--- src/rtl/sqrt_iter_param_pkg.sv ---
// Shared FSM state encoding and width helpers for the iterative square-root unit.
package sqrt_iter_param_pkg;

  typedef enum logic [1:0] {
    S_IDLE  = 2'd0,
    S_CALC  = 2'd1,
    S_ROUND = 2'd2,
    S_DONE  = 2'd3
  } state_t;

  function automatic int clog2(input int v);
    int r;
    r = 0;
    while ((1 << r) < v) r++;
    return r;
  endfunction

  // Counter holds N-1, so clog2(N) bits suffice; never narrower than one bit.
  function automatic int cnt_w(input int n);
    return (clog2(n) < 1) ? 1 : clog2(n);
  endfunction

endpackage

--- src/rtl/sqrt_iter_param_step.sv ---
// One restoring square-root iteration: shift in a radicand bit pair, trial-subtract, emit a root bit.
module sqrt_iter_param_step #(
  parameter int RW = 4
) (
  input  logic [RW+1:0] rem_in,
  input  logic [RW-1:0] root_in,
  input  logic [1:0]    pair,
  output logic [RW+1:0] rem_out,
  output logic [RW-1:0] root_out,
  output logic          ge
);

  // Full-width shift and trial so the compare stays exact even when reused for the guard.
  logic [RW+3:0] w_rem_sh;
  logic [RW+3:0] w_trial;
  logic [RW+3:0] w_diff;
  logic [RW:0]   w_root_sh;
  logic          w_unused;

  assign w_rem_sh  = {rem_in, pair};
  assign w_trial   = {2'b00, root_in, 2'b01};
  assign ge        = (w_rem_sh >= w_trial);
  assign w_diff    = ge ? (w_rem_sh - w_trial) : w_rem_sh;
  assign w_root_sh = {root_in, ge};
  assign rem_out   = w_diff[RW+1:0];
  assign root_out  = w_root_sh[RW-1:0];
  assign w_unused  = ^{w_diff[RW+3:RW+2], w_root_sh[RW]};

endmodule

--- src/rtl/sqrt_iter_param.sv ---
// Sequential digit-by-digit square root, one result bit per clock, Start/Done handshake.
// Define SQRT_ROUND_EN for an extra ROUND cycle that rounds Result to nearest (saturating).
module sqrt_iter_param
  import sqrt_iter_param_pkg::*;
#(
  parameter  int WIDTH     = 8,
  parameter  int FRAC_BITS = 0,
  localparam int RES_W     = WIDTH / 2 + FRAC_BITS
) (
  input  logic             clk,
  input  logic             reset,
  input  logic             Start,
  input  logic [WIDTH-1:0] A,
  output logic [RES_W-1:0] Result,
  output logic [RES_W:0]   Remainder,
  output logic             Busy,
  output logic             Done
);

  localparam int N     = RES_W;
  localparam int EXT_W = 2 * RES_W;
  localparam int CNT_W = cnt_w(N);

  if ((WIDTH % 2) != 0 || WIDTH < 2) begin : g_bad_width
    $error("sqrt_iter_param: WIDTH must be even and >= 2");
  end

  state_t           r_state;
  logic [EXT_W-1:0] r_rad;
  logic [RES_W+1:0] r_rem;
  logic [RES_W-1:0] r_root;
  logic [CNT_W-1:0] r_cnt;

  logic [RES_W+1:0] w_rem;
  logic [RES_W-1:0] w_root;
  logic             w_ge_unused;

  sqrt_iter_param_step #(.RW(RES_W)) u_step (
    .rem_in  (r_rem),
    .root_in (r_root),
    .pair    (r_rad[EXT_W-1 -: 2]),
    .rem_out (w_rem),
    .root_out(w_root),
    .ge      (w_ge_unused)
  );

`ifdef SQRT_ROUND_EN
  // Guard = one more iteration with a zero pair: does the next root bit come out 1?
  logic             w_guard;
  logic [RES_W+1:0] w_g_rem_unused;
  logic [RES_W-1:0] w_g_root_unused;

  sqrt_iter_param_step #(.RW(RES_W)) u_guard (
    .rem_in  (r_rem),
    .root_in (r_root),
    .pair    (2'b00),
    .rem_out (w_g_rem_unused),
    .root_out(w_g_root_unused),
    .ge      (w_guard)
  );
`endif

  always_ff @(posedge clk or posedge reset) begin
    if (reset) begin
      r_state   <= S_IDLE;
      r_rad     <= '0;
      r_rem     <= '0;
      r_root    <= '0;
      r_cnt     <= '0;
      Result    <= '0;
      Remainder <= '0;
      Busy      <= 1'b0;
      Done      <= 1'b0;
    end else begin
      case (r_state)
        S_IDLE, S_DONE: begin
          if (Start) begin
            r_rad   <= EXT_W'(A) << (2 * FRAC_BITS);
            r_rem   <= '0;
            r_root  <= '0;
            r_cnt   <= CNT_W'(N - 1);
            Busy    <= 1'b1;
            Done    <= 1'b0;
            r_state <= S_CALC;
          end
        end
        S_CALC: begin
          r_rad  <= r_rad << 2;
          r_rem  <= w_rem;
          r_root <= w_root;
          r_cnt  <= r_cnt - 1'b1;
          if (r_cnt == '0) begin
`ifdef SQRT_ROUND_EN
            r_state <= S_ROUND;
`else
            Result    <= w_root;
            Remainder <= w_rem[RES_W:0];
            Busy      <= 1'b0;
            Done      <= 1'b1;
            r_state   <= S_DONE;
`endif
          end
        end
`ifdef SQRT_ROUND_EN
        S_ROUND: begin
          Result    <= (&r_root) ? r_root : r_root + RES_W'(w_guard);
          Remainder <= r_rem[RES_W:0];
          Busy      <= 1'b0;
          Done      <= 1'b1;
          r_state   <= S_DONE;
        end
`endif
        default: r_state <= S_IDLE;
      endcase
    end
  end

endmodule

--- config.mk ---
export PLATFORM = ihp-sg13g2
export DESIGN_NAME = sqrt_iter_param
export DESIGN_NICKNAME = d
export VERILOG_FILES = /design/src/rtl/sqrt_iter_param_pkg.sv /design/src/rtl/sqrt_iter_param_step.sv /design/src/rtl/sqrt_iter_param.sv
export SDC_FILE = /design/constraint.sdc
export NUM_CORES = 1
export LEC_CHECK = 0
export ABC_AREA = 1
export BUFFER_PORTS_ARGS = -buffer_cell sg13g2_buf_2
export CAP_MARGIN = 20
export CELL_PAD_IN_SITES_DETAIL_PLACEMENT = 1
export CELL_PAD_IN_SITES_GLOBAL_PLACEMENT = 1
export CORE_UTILIZATION = 40
export CTS_CLUSTER_DIAMETER = 120
export DETAILED_ROUTE_END_ITERATION = 10
export PLACE_DENSITY = 0.79
export SETUP_SLACK_MARGIN = 0.05
export SLEW_MARGIN = 10
export SYNTH_ARGS = -nofsm -noshare
export SYNTH_HDL_FRONTEND = slang
export SYNTH_SLANG_ARGS = --single-unit
--- constraint.sdc ---
create_clock -name clk -period 1.83 [get_ports clk]
set_clock_uncertainty 0.2 [all_clocks]
set_input_delay 0.183 -clock clk [delete_from_list [all_inputs] [get_ports clk]]
set_output_delay 0.183 -clock clk [all_outputs]
set_load 0.01 [all_outputs]
After elaboration in Yosys (flattened, before gate mapping)
Index checks and enable logic that the tools add are counted.

Output and inout bits: 11. Word-level logic and storage cells: 42. Bits in registers: 33.

Reduce and logical (&&, ||, !) cells: 8. Add/subtract/negate cells: 2. Equality and inequality tests: 4. Order comparisons: 1. Muxes and demuxes: 18.

Operators by type and width (number): $pmux 8 s2 (1); $mux 6 (2); $pmux 6 s2 (1); $ge 8x6->1 (1); $mux 8 (1); $pmux 2 s2 (2); $pmux 4 s2 (1); $mux 2 (3); $reduce_and 2->1 (3); $sub 6x6->6 (1); $logic_not 2->1 (2); $mux 1 (4); $mux 4 (1); $ne 2x2->1 const B (2); $pmux 1 s2 (2); $reduce_and 3->1 (1); $eq 2x1->1 const B (1); $eq 2x2->1 const B (1); $reduce_bool 2->1 (1); $reduce_or 2->1 (1); $sub 2x1->2 const B (1).

Logic depth before layout (Yosys ltp)
Gate-level depths: netlist (run 1).

Depth after elaboration: 4. Mapped depth: 13. Depth with buffers taken out: 13.

By module
Synthesis (run 1) repeated with hierarchy kept, for this count alone.

Cell total of the unflattened synthesis: 187. Area, all modules: 2952.0 um^2.

Modules (own cells, without submodules): sqrt_iter_param (instances 1, cells each 144, area each 2534.7 um^2); sqrt_iter_param_step (instances 1, cells each 43, area each 417.3 um^2).

Worst setup path after synthesis (run 1)
No wires, ideal clock.

Path kind: register to register. From: register r_root[0]. To: register r_rem[0]. Slack: 614 ps. Arrival time: 888 ps. Required time: 1502 ps. Library setup time: 128 ps. Cell stages (with the launch flop): 12. Cells stage by stage: dfrbpq_1 -> inv_4 -> nor2_2 -> o21ai_1 -> nand2_1 -> nand2_2 -> nand2_1 -> nand2_2 -> nand2_2 -> nand2_2 -> xnor2_1 -> o21ai_1.

Cells in the longest elaborated chain, start to end: 3.

Ends and longest elaborated chain: start: declaration (RTL line sqrt_iter_param.sv:31) `logic [RES_W-1:0] r_root;`; start signal: assignment (RTL line sqrt_iter_param.sv:90) `r_root <= w_root;`; $ge 8x6->1 (RTL line sqrt_iter_param_step.sv:22) `assign ge = (w_rem_sh >= w_trial);`; $mux 6 (RTL line sqrt_iter_param_step.sv:23) `assign w_diff = ge ? (w_rem_sh - w_trial) : w_rem_sh;`; $pmux 6 s2 (RTL line sqrt_iter_param.sv:75) `case (r_state)`; end signal: assignment (RTL line sqrt_iter_param.sv:89) `r_rem <= w_rem;`; end: declaration (RTL line sqrt_iter_param.sv:30) `logic [RES_W+1:0] r_rem;`.

Every way passes these cells. A chain may end at the register's enable or synchronous reset.

Worst setup path in the final report (run 1)
From: register r_state[1]. To: register r_cnt[0].

Cells in the longest elaborated chain, start to end: 4. Elaborated cells on any way between the ends: 8.

Ends and longest elaborated chain: start: declaration (RTL line sqrt_iter_param.sv:28) `state_t r_state;`; start signal: assignment (RTL line sqrt_iter_param.sv:65) `r_state <= S_IDLE;`; start signal: assignment (RTL line sqrt_iter_param.sv:84) `r_state <= S_CALC;`; start signal: assignment (RTL line sqrt_iter_param.sv:100) `r_state <= S_DONE;`; $eq 2x2->1 / $logic_not 2->1 (equally long branches) (RTL line sqrt_iter_param.sv:75); $reduce_or 2->1 (RTL line sqrt_iter_param.sv:75); $ne 2x2->1 (no line) / $reduce_bool 2->1 (equally long branches); $reduce_and 2->1 (no line); end signal: assignment (RTL line sqrt_iter_param.sv:81) `r_cnt <= CNT_W'(N - 1);`; end signal: assignment (RTL line sqrt_iter_param.sv:91) `r_cnt <= r_cnt - 1'b1;`; end: declaration (RTL line sqrt_iter_param.sv:32) `logic [CNT_W-1:0] r_cnt;`.

Parallel ways exist; a longest one is shown, timed or not.

==> flow_summary_export.csv, run 1 <==
group,metric,value,unit
outcome,status,"completed",
finish,multi_input_area,1040,um2
finish,diodes,0,
clock_tree,clk_latency,0.22,ns
critical_path,rrSetupSlack,0.27,ns
global_route,antenna_found_initial,0,
global_route,track_usage,0.0591,
die,design.die.area,14100,um2
detailed_routing,drt-initial-drc-count,137,
finish,area_delta_synth_final,18.9,%
min_path,hold_class,"input pin to register",
clock_tree,cts-root-buf,"buf_4",
min_path,hold_depth,4,
detailed_routing,ant_nets,0,
detailed_routing,drt-wirelength-per-cell,25.0,um
yosys,syn-num-nets,180,
critical_path,worstSetupPathType,"register to register",
clock_tree,cts_sinks,33,
yosys,avgSynthCellArea,16.6,um2
clock_tree,cts_inserted_buffers,9,
global_route,grt_pass1_wl,8.99,mm
critical_path,worstPathRequired,1.74,ns
placed_design,place.gp.congestion,0.507,
finish,regArea,1620,um2
detailed_routing,drt-pass1-iter-count,4,
sta,worst_slew_pin_slew,0.251,ns
clock_tree,clk_pin_slew,0.04,ns
clock_tree,clockBufferDepth,2,
finish,layout.cells.non_filler,221,
die,dieHeight,119,um
sta,maxSlewViolCount,0,
finish,layout-drive-gt1-share,0.208,
sta,rsz0062_at_grt,"false",
finish,nFillCells,454,
detailed_routing,num_vias,1276,
placed_design,hpwlAfterDp,4.08,mm
die,boundaryPins,22,
die,core-area,6630,um2
sta,max_freq,0.641,GHz
critical_path,rr_worst_depth,8,
yosys,syn_inst,169,
sta,setup_viol,0,
global_route,grt_max_degree,9,
power_and_ir_drop,peakVddDrop,9.38,mV
critical_path,cp_max_fo,8,
clock_tree,cts_resized,0,
sta,final.min_clock_period,1.56,ns
die,tap_cells,0,
yosys,syn_area,2810,um2
placed_design,portBuffers,21,
yosys,synth_seq_cells,33,
power_and_ir_drop,p_total,3.04,mW
critical_path,regToRegStartpoint,"r_state[1]",
min_path,holdPathEnd,"r_state[0]",
yosys,synth.distinct_cells,23,
clock_tree,cts_tree,"done",
critical_path,r2r_end,"r_cnt[0]",
sta,hold_viol,0,
placed_design,place_inst,197,
power_and_ir_drop,powerDensity,910,nW/um2
sta,slew_headroom,0.900,
detailed_routing,wirelength,5.54,mm
power_and_ir_drop,leakagePower,203,nW
global_route,gr-total-overflow,0,
yosys,seq_area_frac_synth,0.575,
die,die_width,119,um
detailed_routing,via_per_inst,5.77,
critical_path,critPathLaunchType,"register",
finish,finalNetCount,227,
flow_run,drv_cap,0,
sta,finalCritPeriodShare,0.853,
sta,final.setup.tns,0,ns
finish,post-route-util,0.504,
critical_path,end_kind,"register",
min_path,worstHoldStart,"Start",
detailed_routing,drc,0,
die,rows,21,
sta,holdWs,0.0617,ns
critical_path,worstPathArrival,1.47,ns
die,start_util,0.424,
global_route,first_global_vias,1335,
yosys,yosysWarnings,1,
clock_tree,h-tree-depth,3,
sta,drv_fanout,0,
## what timing repair did
item                                    CTS  global route
endpoints found under the setup margin    0             0
setup buffers                             0             0
hold buffers                              8             0
endpoints found under the hold margin     8             0
## report_power, final
| part | internal [mW] | switching (mW) |
|---|---|---|
| combinational | 0.422 | 0.664 |
| clock | 0.191 | 0.186 |
| sequential | 1.46 | 0.123 |
| total | 2.07 | 0.973 |
## area by class of cell
class / instances / share of cell area
inverter: 21 / 0.0380
timing repair buffer: 39 / 0.118
clock buffer: 9 / 0.0391
sequential: 33 / 0.483
multi-input combinational: 112 / 0.310
clock inverter: 7 / 0.0114
## cell usage in the layout, fill, tap and decap left out, drive strengths merged
cell type,count
nor2,17
xnor2,7
nand2b,4
or2,1
dfrbpq,33
nor3,3
nand3b,1
nand2,42
nor2b,1
buf,40
dlygate4sd3,8
o21ai,15
a221oi,6
inv,28
a21o,3
a21oi,3
nand3,9
## flip-flops by register name, indices dropped and copies added, names as in the netlist
signal	flops
Busy	1
r_rad	8
Remainder	5
Done	1
r_state	2
r_root	4
r_rem	6
Result	4
r_cnt	2
## layer usage
layer | global-route usage | wire [um] | vias to the layer above
Metal5 | 0 | 0 | -
Metal2 | 0.167 | 3160 | 566
Metal4 | 0 | 211 | 0
Metal1 | - | - | 674
Metal3 | 0.0801 | 2160 | 36
## critical path, stage by stage (launching register included)
cell	delay, ns
dfrbpq_1	0.20
inv_1	0.05
nor2_1	0.16
nor3_2	0.09
nor2_2	0.19
inv_2	0.14
buf_1	0.19
nor2_1	0.13
a21o_1	0.10
## stage by stage
| step | setup WS (ns) | cell area (um2) |
|---|---|---|
| floorplan | 0.614 | 2810 |
| global placement | 0.415 | 3040 |
| detailed placement | 0.292 | 3040 |
| CTS | 0.273 | 3340 |
| global route | 0.138 | 3340 |
| finish | 0.269 | 3340 |
## synth_stat cells (all sizes together)
| master | instances | area share |
|---|---|---|
| nand2 | 42 | 0.11 |
| nor2 | 17 | 0.052 |
| a21o | 3 | 0.014 |
| nor3 | 3 | 0.012 |
| o21ai | 15 | 0.048 |
| a221oi | 6 | 0.031 |
| nand3 | 9 | 0.029 |
| buf | 3 | 0.011 |
| nand2b | 4 | 0.013 |
| a21oi | 3 | 0.0097 |
| inv | 21 | 0.045 |
| xnor2 | 7 | 0.036 |
| nor2b | 1 | 0.0032 |
| nand3b | 1 | 0.0045 |
| dfrbpq | 33 | 0.57 |
| or2 | 1 | 0.0032 |
## worst max path at each step
stage	startpoint	to	cells past startpoint
4_1_cts	r_state[1]	r_cnt[0]	8
6_report	r_state[1]	r_cnt[0]	8
5_1_grt	r_state[1]	r_cnt[0]	8
2_1_floorplan	r_root[0]	r_rem[0]	11
3_5_place_dp	r_state[1]	r_cnt[0]	8
3_3_place_gp	r_state[1]	r_cnt[0]	8
## logic make-up (layout without fill, tap and decap cells)
logic type / after synthesis / after routing / share of synthesized area
compound gates: 27 / 27 / 0.103
xor+xnor: 7 / 7 / 0.0361
buf+inv: 24 / 76 / 0.0561
flops: 33 / 33 / 0.575
simple gates: 78 / 78 / 0.230
Power figures use the tool's default switching activity.
==> inputs of run 2 (changes only) <==
--- a/config.mk
+++ b/config.mk
@@ -13,7 +13,7 @@
 export CORE_UTILIZATION = 40
 export CTS_CLUSTER_DIAMETER = 120
 export DETAILED_ROUTE_END_ITERATION = 10
-export PLACE_DENSITY = 0.79
+export PLACE_DENSITY = 0.77
 export SETUP_SLACK_MARGIN = 0.05
 export SLEW_MARGIN = 10
 export SYNTH_ARGS = -nofsm -noshare
==> run 2 against run 1 <==
Effect of this change:
- sequential share of layout area unchanged
- combinational power about the same
- flip-flop and latch count unchanged
- via count decreased by 3.1%
- utilization unchanged
- fmax increased by 4.3%
- non-clock buffer count unchanged
- clock power decreased by 2%
==> flow_summary_export.csv, run 2 (synthesized netlist as in run 1, its figures left out) <==
group,metric,value,unit
sta,final.min_clock_period,1.50,ns
critical_path,slowest_stage,"dfrbpq_1",
detailed_routing,drt-wirelength-per-cell,23.2,um
clock_tree,cts_sinks,33,
critical_path,worstPathArrival,1.41,ns
finish,largest_reg_flops,8,
critical_path,cp_common_cell,"nor2_1",
global_route,gr-total-overflow,0,
finish,post-route-util,0.504,
flow_run,drv_cap,0,
clock_tree,cts_tree,"done",
global_route,track_usage,0.0561,
critical_path,end_kind,"register",
finish,largest-register,"r_rad",
finish,final_area,3340,um2
detailed_routing,num_vias,1236,
min_path,hold_depth,4,
critical_path,cp_max_fo,8,
die,boundaryPins,22,
die,die_width,119,um
detailed_routing,wirelength,5.13,mm
sta,rsz0062_at_grt,"false",
global_route,grt_pass1_wl,8.63,mm
finish,nFillCells,462,
sta,worst_slew_pin_slew,0.244,ns
placed_design,portBuffers,21,
placed_design,place.gp.congestion,0.504,
clock_tree,clockBufferDepth,2,
sta,max_freq,0.668,GHz
die,dieHeight,119,um
finish,area_delta_synth_final,18.9,%
sta,finalCritPeriodShare,0.818,
global_route,antenna_found_initial,0,
finish,layout-drive-gt1-share,0.208,
critical_path,rrSetupSlack,0.33,ns
critical_path,path_cells,"inv_1 > nor2_1 > nor3_2 > nor2_2 > inv_2 > buf_1 > nor2_1 > a21o_1",
clock_tree,clk_pin_slew,0.04,ns
power_and_ir_drop,peakVddDrop,7.03,mV
sta,hold_viol,0,
die,design.die.area,14100,um2
critical_path,cp-startpoint,"r_state[1]",
power_and_ir_drop,leakagePower,202,nW
detailed_routing,ant_nets,0,
critical_path,regToRegStartpoint,"r_state[1]",
finish,finalNetCount,227,
die,rows,21,
sta,drv_fanout,0,
sta,setup_viol,0,
global_route,grt_max_degree,9,
sta,maxSlewViolCount,0,
critical_path,slowest_delay,0.21,ns
clock_tree,post_cts.repair.setup_buffers,0,
global_route,first_global_vias,1383,
die,start_util,0.424,
sta,slew_headroom,0.903,
clock_tree,h-tree-depth,3,
sta,setup_slack,0.333,ns
placed_design,place_area,3040,um2
placed_design,hpwlAfterDp,3.88,mm
clock_tree,cts-root-buf,"buf_4",
critical_path,rr_worst_depth,8,
critical_path,worstSetupPathType,"register to register",
die,core-area,6630,um2
clock_tree,clk_latency,0.22,ns
finish,largestRegisters,"r_rad x8, r_rem x6, Remainder x5",
clock_tree,cts_inserted_buffers,9,
die,tap_cells,0,
critical_path,r2r_end,"r_cnt[0]",
critical_path,critPathLaunchType,"register",
detailed_routing,drt-pass1-iter-count,4,
finish,most-common-layout-cells,"nand2_1 (38), dfrbpq_1 (33), inv_1 (23), buf_2 (21), o21ai_1 (15)",
min_path,hold_class,"input pin to register",
finish,diodes,0,
outcome,status,"completed",
placed_design,dp_slack,0.326,ns
power_and_ir_drop,powerDensity,899,nW/um2
sta,final.setup.tns,0,ns
detailed_routing,drc,0,
critical_path,worstPathRequired,1.74,ns
critical_path,cp-endpoint,"r_cnt[0]",
detailed_routing,via_per_inst,5.59,
detailed_routing,drt-initial-drc-count,64,
finish,layout_commonest_cell,"nand2_1",
-- run 2: cell counts in the layout (fill, tap and decap cells not counted) --
Identical to the previous run, type by type.
-- run 2: power by group --
group	switching, mW	internal, mW
registers	0.123	1.46
clock network	0.179	0.191
logic	0.635	0.422
-- run 2: through the flow --
stage	total power [mW]	std cells	hold slack (ns)
5_1_grt	3.24	221	0.0719
3_5_place_dp	2.65	197	0.0815
6_report	3.01	221	0.0588
4_1_cts	3.04	221	0.0555
3_3_place_gp	2.60	197	0.0771
2_1_floorplan	2.33	169	0.0753
-- run 2: how the worst min path moves through the flow --
stage / from / end
final: Start / r_state[0]
after global routing: Start / r_state[0]
after CTS: Start / r_state[0]
after detailed placement: Result[1] / Result[1]
after global placement: Result[3] / Result[3]
after floorplan: r_rad[2] / r_rad[2]
-- run 2: final cells by class --
cell class	count	area (um2)	area share
timing repair buffer	39	394	0.118
sequential	33	1620	0.483
clock buffer	9	131	0.0391
inverter	21	127	0.0380
multi-input combinational	112	1040	0.310
clock inverter	7	38.1	0.0114
-- run 2: timing repair --
action                                 CTS  global route
hold buffers                             8             0
endpoints found under the hold margin    8             0
setup endpoints to repair                0             0
resized for setup                        0             0
-- run 2: per-layer routing --
metal   GRT usage  routed length, um
Metal2      0.149               3000
Metal4          0                 32
Metal5          0                  0
Metal3     0.0837               2090
-- run 2: worst max-delay path: cells and delay by family (launching register included) --
kind	cells	cell delay [ns]
AO/OA/AOI/OAI	1	0.09
flip-flops	1	0.21
AND/OR/NAND/NOR	4	0.50
buffers and inverters	3	0.37
==> inputs of run 3 (changes only) <==
--- a/config.mk
+++ b/config.mk
@@ -5,7 +5,7 @@
 export SDC_FILE = /design/constraint.sdc
 export NUM_CORES = 1
 export LEC_CHECK = 0
-export ABC_AREA = 1
+export ABC_AREA = 0
 export BUFFER_PORTS_ARGS = -buffer_cell sg13g2_buf_2
 export CAP_MARGIN = 20
 export CELL_PAD_IN_SITES_DETAIL_PLACEMENT = 1
@@ -13,7 +13,7 @@
 export CORE_UTILIZATION = 40
 export CTS_CLUSTER_DIAMETER = 120
 export DETAILED_ROUTE_END_ITERATION = 10
-export PLACE_DENSITY = 0.77
+export PLACE_DENSITY = 0.8
 export SETUP_SLACK_MARGIN = 0.05
 export SLEW_MARGIN = 10
 export SYNTH_ARGS = -nofsm -noshare
==> constraint.sdc (replaced) <==
create_clock -name clk -period 1.3 [get_ports clk]
set_clock_uncertainty 0.2 [all_clocks]
set_input_delay 0.13 -clock clk [delete_from_list [all_inputs] [get_ports clk]]
set_output_delay 0.13 -clock clk [all_outputs]
set_load 0.01 [all_outputs]
==> run 3 against run 2 <==
Effect of this change:
- the flow now finishes with violations (negative setup slack)
- power is 64% higher
- utilization is 4.5 points higher
- count of clock-buffer cells in the layout stayed put
- wire length is 30% higher
- fmax is 0.89% lower
- register-to-register slack worse by 0.54 ns
- non-clock buffer count is 40 higher
- first-iteration DRC count is 41% higher
- combinational power is 100% higher
- global-route usage is 0.72 points higher
- synthesized cell count is 12% higher
- critical endpoint is now Remainder[3]
- highest routed layer unchanged
==> flow_summary_export.csv, run 3 <==
group,metric,value,unit
outcome,status,"complete, but fails checks",
outcome,violations,"negative setup slack",
clock_tree,cts_sinks,33,
finish,largest_reg_flops,8,
yosys,synth_seq_cells,33,
finish,finalNetCount,285,
yosys,yosys.area.top_type,"dfrbpq_1",
detailed_routing,drt-initial-drc-count,90,
global_route,track_usage,0.0634,
clock_tree,h-tree-depth,3,
yosys,muxShareOfSynthArea,0.0366,
yosys,synth_top_area_share,0.527,
detailed_routing,drt-wirelength-per-cell,23.9,um
placed_design,hpwlAfterDp,4.83,mm
yosys,synth_xor_xnor_area_share,0.0142,
clock_tree,cts_inserted_buffers,9,
critical_path,slowest_stage,"dfrbpq_2",
global_route,grt_pass1_wl,10.8,mm
sta,finalCritPeriodShare,1.16,
finish,largest-register,"r_rad",
placed_design,portBuffers,21,
detailed_routing,num_vias,1565,
sta,worst_slew_pin_slew,0.270,ns
placed_design,place_area,3530,um2
sta,setup_slack,-0.211,ns
yosys,synthSimpleGateAreaFrac,0.257,
finish,diodes,0,
power_and_ir_drop,intPower,3.41,mW
detailed_routing,drc,0,
critical_path,path_cells,"nand2b_2 > a221oi_1 > buf_2 > buf_1 > buf_8 > nor3_2 > o21ai_1 > a22oi_1 > mux2_1",
sta,slew_headroom,0.892,
die,start_util,0.425,
clock_tree,clk_pin_slew,0.04,ns
critical_path,slowest_delay,0.19,ns
die,design.die.area,15000,um2
detailed_routing,wirelength,6.67,mm
global_route,grt_max_degree,9,
yosys,yosysWarnings,1,
critical_path,cp_top_family,"compound AO/OA/AOI/OAI gates",
yosys,syn_inst,190,
yosys,synth_top_flop_cell,"dfrbpq_1",
power_and_ir_drop,swShare,0.309,
clock_tree,cts-root-buf,"buf_4",
critical_path,r2r_end,"Remainder[3]",
power_and_ir_drop,power.switching,1.52,mW
min_path,hold_class,"input pin to asynchronous set/reset pin",
power_and_ir_drop,pwr-share-seq,0.455,
critical_path,rrSetupSlack,-0.21,ns
die,die_width,123,um
critical_path,rr_worst_depth,9,
finish,area_delta_synth_final,29.4,%
finish,layout.cells.non_filler,279,
die,boundaryPins,22,
yosys,yosys-top-cells-count,"dfrbpq_1 (33), nor2_1 (26), o21ai_1 (15)",
power_and_ir_drop,leakagePower,197,nW
die,tap_cells,0,
critical_path,critPathLaunchType,"register",
sta,rsz0062_at_grt,"true",
global_route,gr-total-overflow,0,
power_and_ir_drop,power_frac_clock,0.106,
die,rows,22,
yosys,avgSynthCellArea,16.2,um2
sta,final.setup.tns,-2.27,ns
critical_path,path_buf_inv,3,
finish,post-route-util,0.550,
yosys,synth.distinct_cells,26,
yosys,synth_compound_gate_area_share,0.124,
finish,final_area,3970,um2
critical_path,end_kind,"register",
finish,largestRegisters,"r_rad x8, r_rem x6, Remainder x5",
yosys,seq_area_frac_synth,0.527,
sta,maxSlewViolCount,0,
detailed_routing,ant_nets,0,
global_route,first_global_vias,1690,
detailed_routing,drt-pass1-iter-count,4,
yosys,synth_comb_area_leader,"simple AND/OR/NAND/NOR gates",
yosys,synthTopCellsByArea,"dfrbpq_1 (53%), nor2_1 (6.1%), o21ai_1 (4.4%)",
yosys,syn_area,3070,um2
critical_path,worstPathRequired,1.21,ns
power_and_ir_drop,powerDensity,1240,nW/um2
critical_path,regToRegStartpoint,"r_root[0]",
sta,hold_viol,0,
clock_tree,cts_tree,"done",
flow_run,drv_cap,0,
clock_tree,clk_latency,0.23,ns
sta,max_freq,0.662,GHz
yosys,synth_most_common_cell,"dfrbpq_1",
detailed_routing,via_per_inst,5.61,
finish,most-common-layout-cells,"buf_1 (38), dfrbpq_1 (31), buf_2 (28), nor2_1 (26), inv_1 (21)",
clock_tree,clockBufferDepth,2,
finish,layout_commonest_cell,"buf_1",
die,core-area,7220,um2
power_and_ir_drop,peakVddDrop,6.38,mV
power_and_ir_drop,power_frac_comb,0.439,
sta,drv_fanout,0,
critical_path,cp_max_fo,3,
sta,final.min_clock_period,1.51,ns
finish,layout-drive-gt1-share,0.179,
placed_design,place.gp.congestion,0.477,
die,dieHeight,123,um
placed_design,place_inst,246,
yosys,syn-num-nets,201,
critical_path,worstSetupPathType,"register to register",
global_route,antenna_found_initial,0,
critical_path,worstPathArrival,1.42,ns
sta,setup_viol,13,
-- run 3: cell types whose count changed after synthesis, sizes merged, moves of 6 or more --
cell	before	now
mux2	0	6
a22oi	0	7
and2	0	10
nor3	3	9
nor2b	1	7
inv	21	14
nand2	42	12
nor2	17	27
-- run 3: worst max-delay path by stage --
stage               from      endpoint  depth (start not counted)
2_1_floorplan  r_root[0]      r_rem[2]                          7
3_3_place_gp   r_root[0]      r_rem[2]                          7
3_5_place_dp    r_rem[1]      r_rem[2]                          7
4_1_cts        r_root[0]      r_rem[1]                          8
5_1_grt        r_root[0]  Remainder[1]                          9
6_report       r_root[0]  Remainder[3]                          9
-- run 3: cell families (layout without fill, tap and decap cells) --
kind of cell / count (synthesis) / count (layout)
muxes: 6 / 6
DFF: 33 / 33
xor gates and xnor gates: 3 / 3
AOI/OAI and AO/OA: 37 / 37
buffers and inverters: 20 / 109
and+or+nand+nor: 91 / 91
-- run 3: area by class of cell --
type	count	area [um2]
clock buffer	9	131
clock inverter	7	38.1
fill	521	3250
inverter	14	76.2
multi-input combinational	137	1340
sequential	33	1620
timing repair buffer	79	764
-- run 3: layer usage --
layer,up-vias,wire length [um],global-route usage
Metal3,18,2450,0.0915
Metal4,0,81,0
Metal1,855,-,-
Metal2,692,4130,0.172
Metal5,-,0,0
-- run 3: what timing repair did --
item / CTS / global route
pin swaps: 4 / 12
hold buffers: 10 / 0
endpoints found under the hold margin: 10 / 0
setup buffers: 2 / 5
resized for setup: 1 / 11
setup endpoints to repair: 13 / 23
-- run 3: power groups by stage --
stage | Clock, mW | Sequential (mW) | Combinational [mW]
floorplan | 0 | 2.28 | 1.18
detailed placement | 0 | 2.26 | 1.93
finish | 0.522 | 2.25 | 2.17
global placement | 0 | 2.24 | 1.87
CTS | 0.540 | 2.25 | 1.98
global route | 0.572 | 2.29 | 2.42
-- run 3: worst reg2reg max path, stage delays in order (launching register included) --
cell and delay, ns:
dfrbpq_2 0.19, nand2b_2 0.11, a221oi_1 0.18, buf_2 0.14
buf_1 0.09, buf_8 0.08, nor3_2 0.03, o21ai_1 0.13
a22oi_1 0.13, mux2_1 0.13
-- run 3: through the flow --
step | setup slack, ns | hold slack [ns] | total power, mW
final | -0.211 | 0.0500 | 4.94
after global routing | -0.304 | 0.0451 | 5.28
after CTS | -0.165 | 0.0420 | 4.77
after floorplan | -0.189 | 0.0288 | 3.46
after detailed placement | -0.183 | 0.0861 | 4.19
after global placement | -0.117 | 0.0826 | 4.10
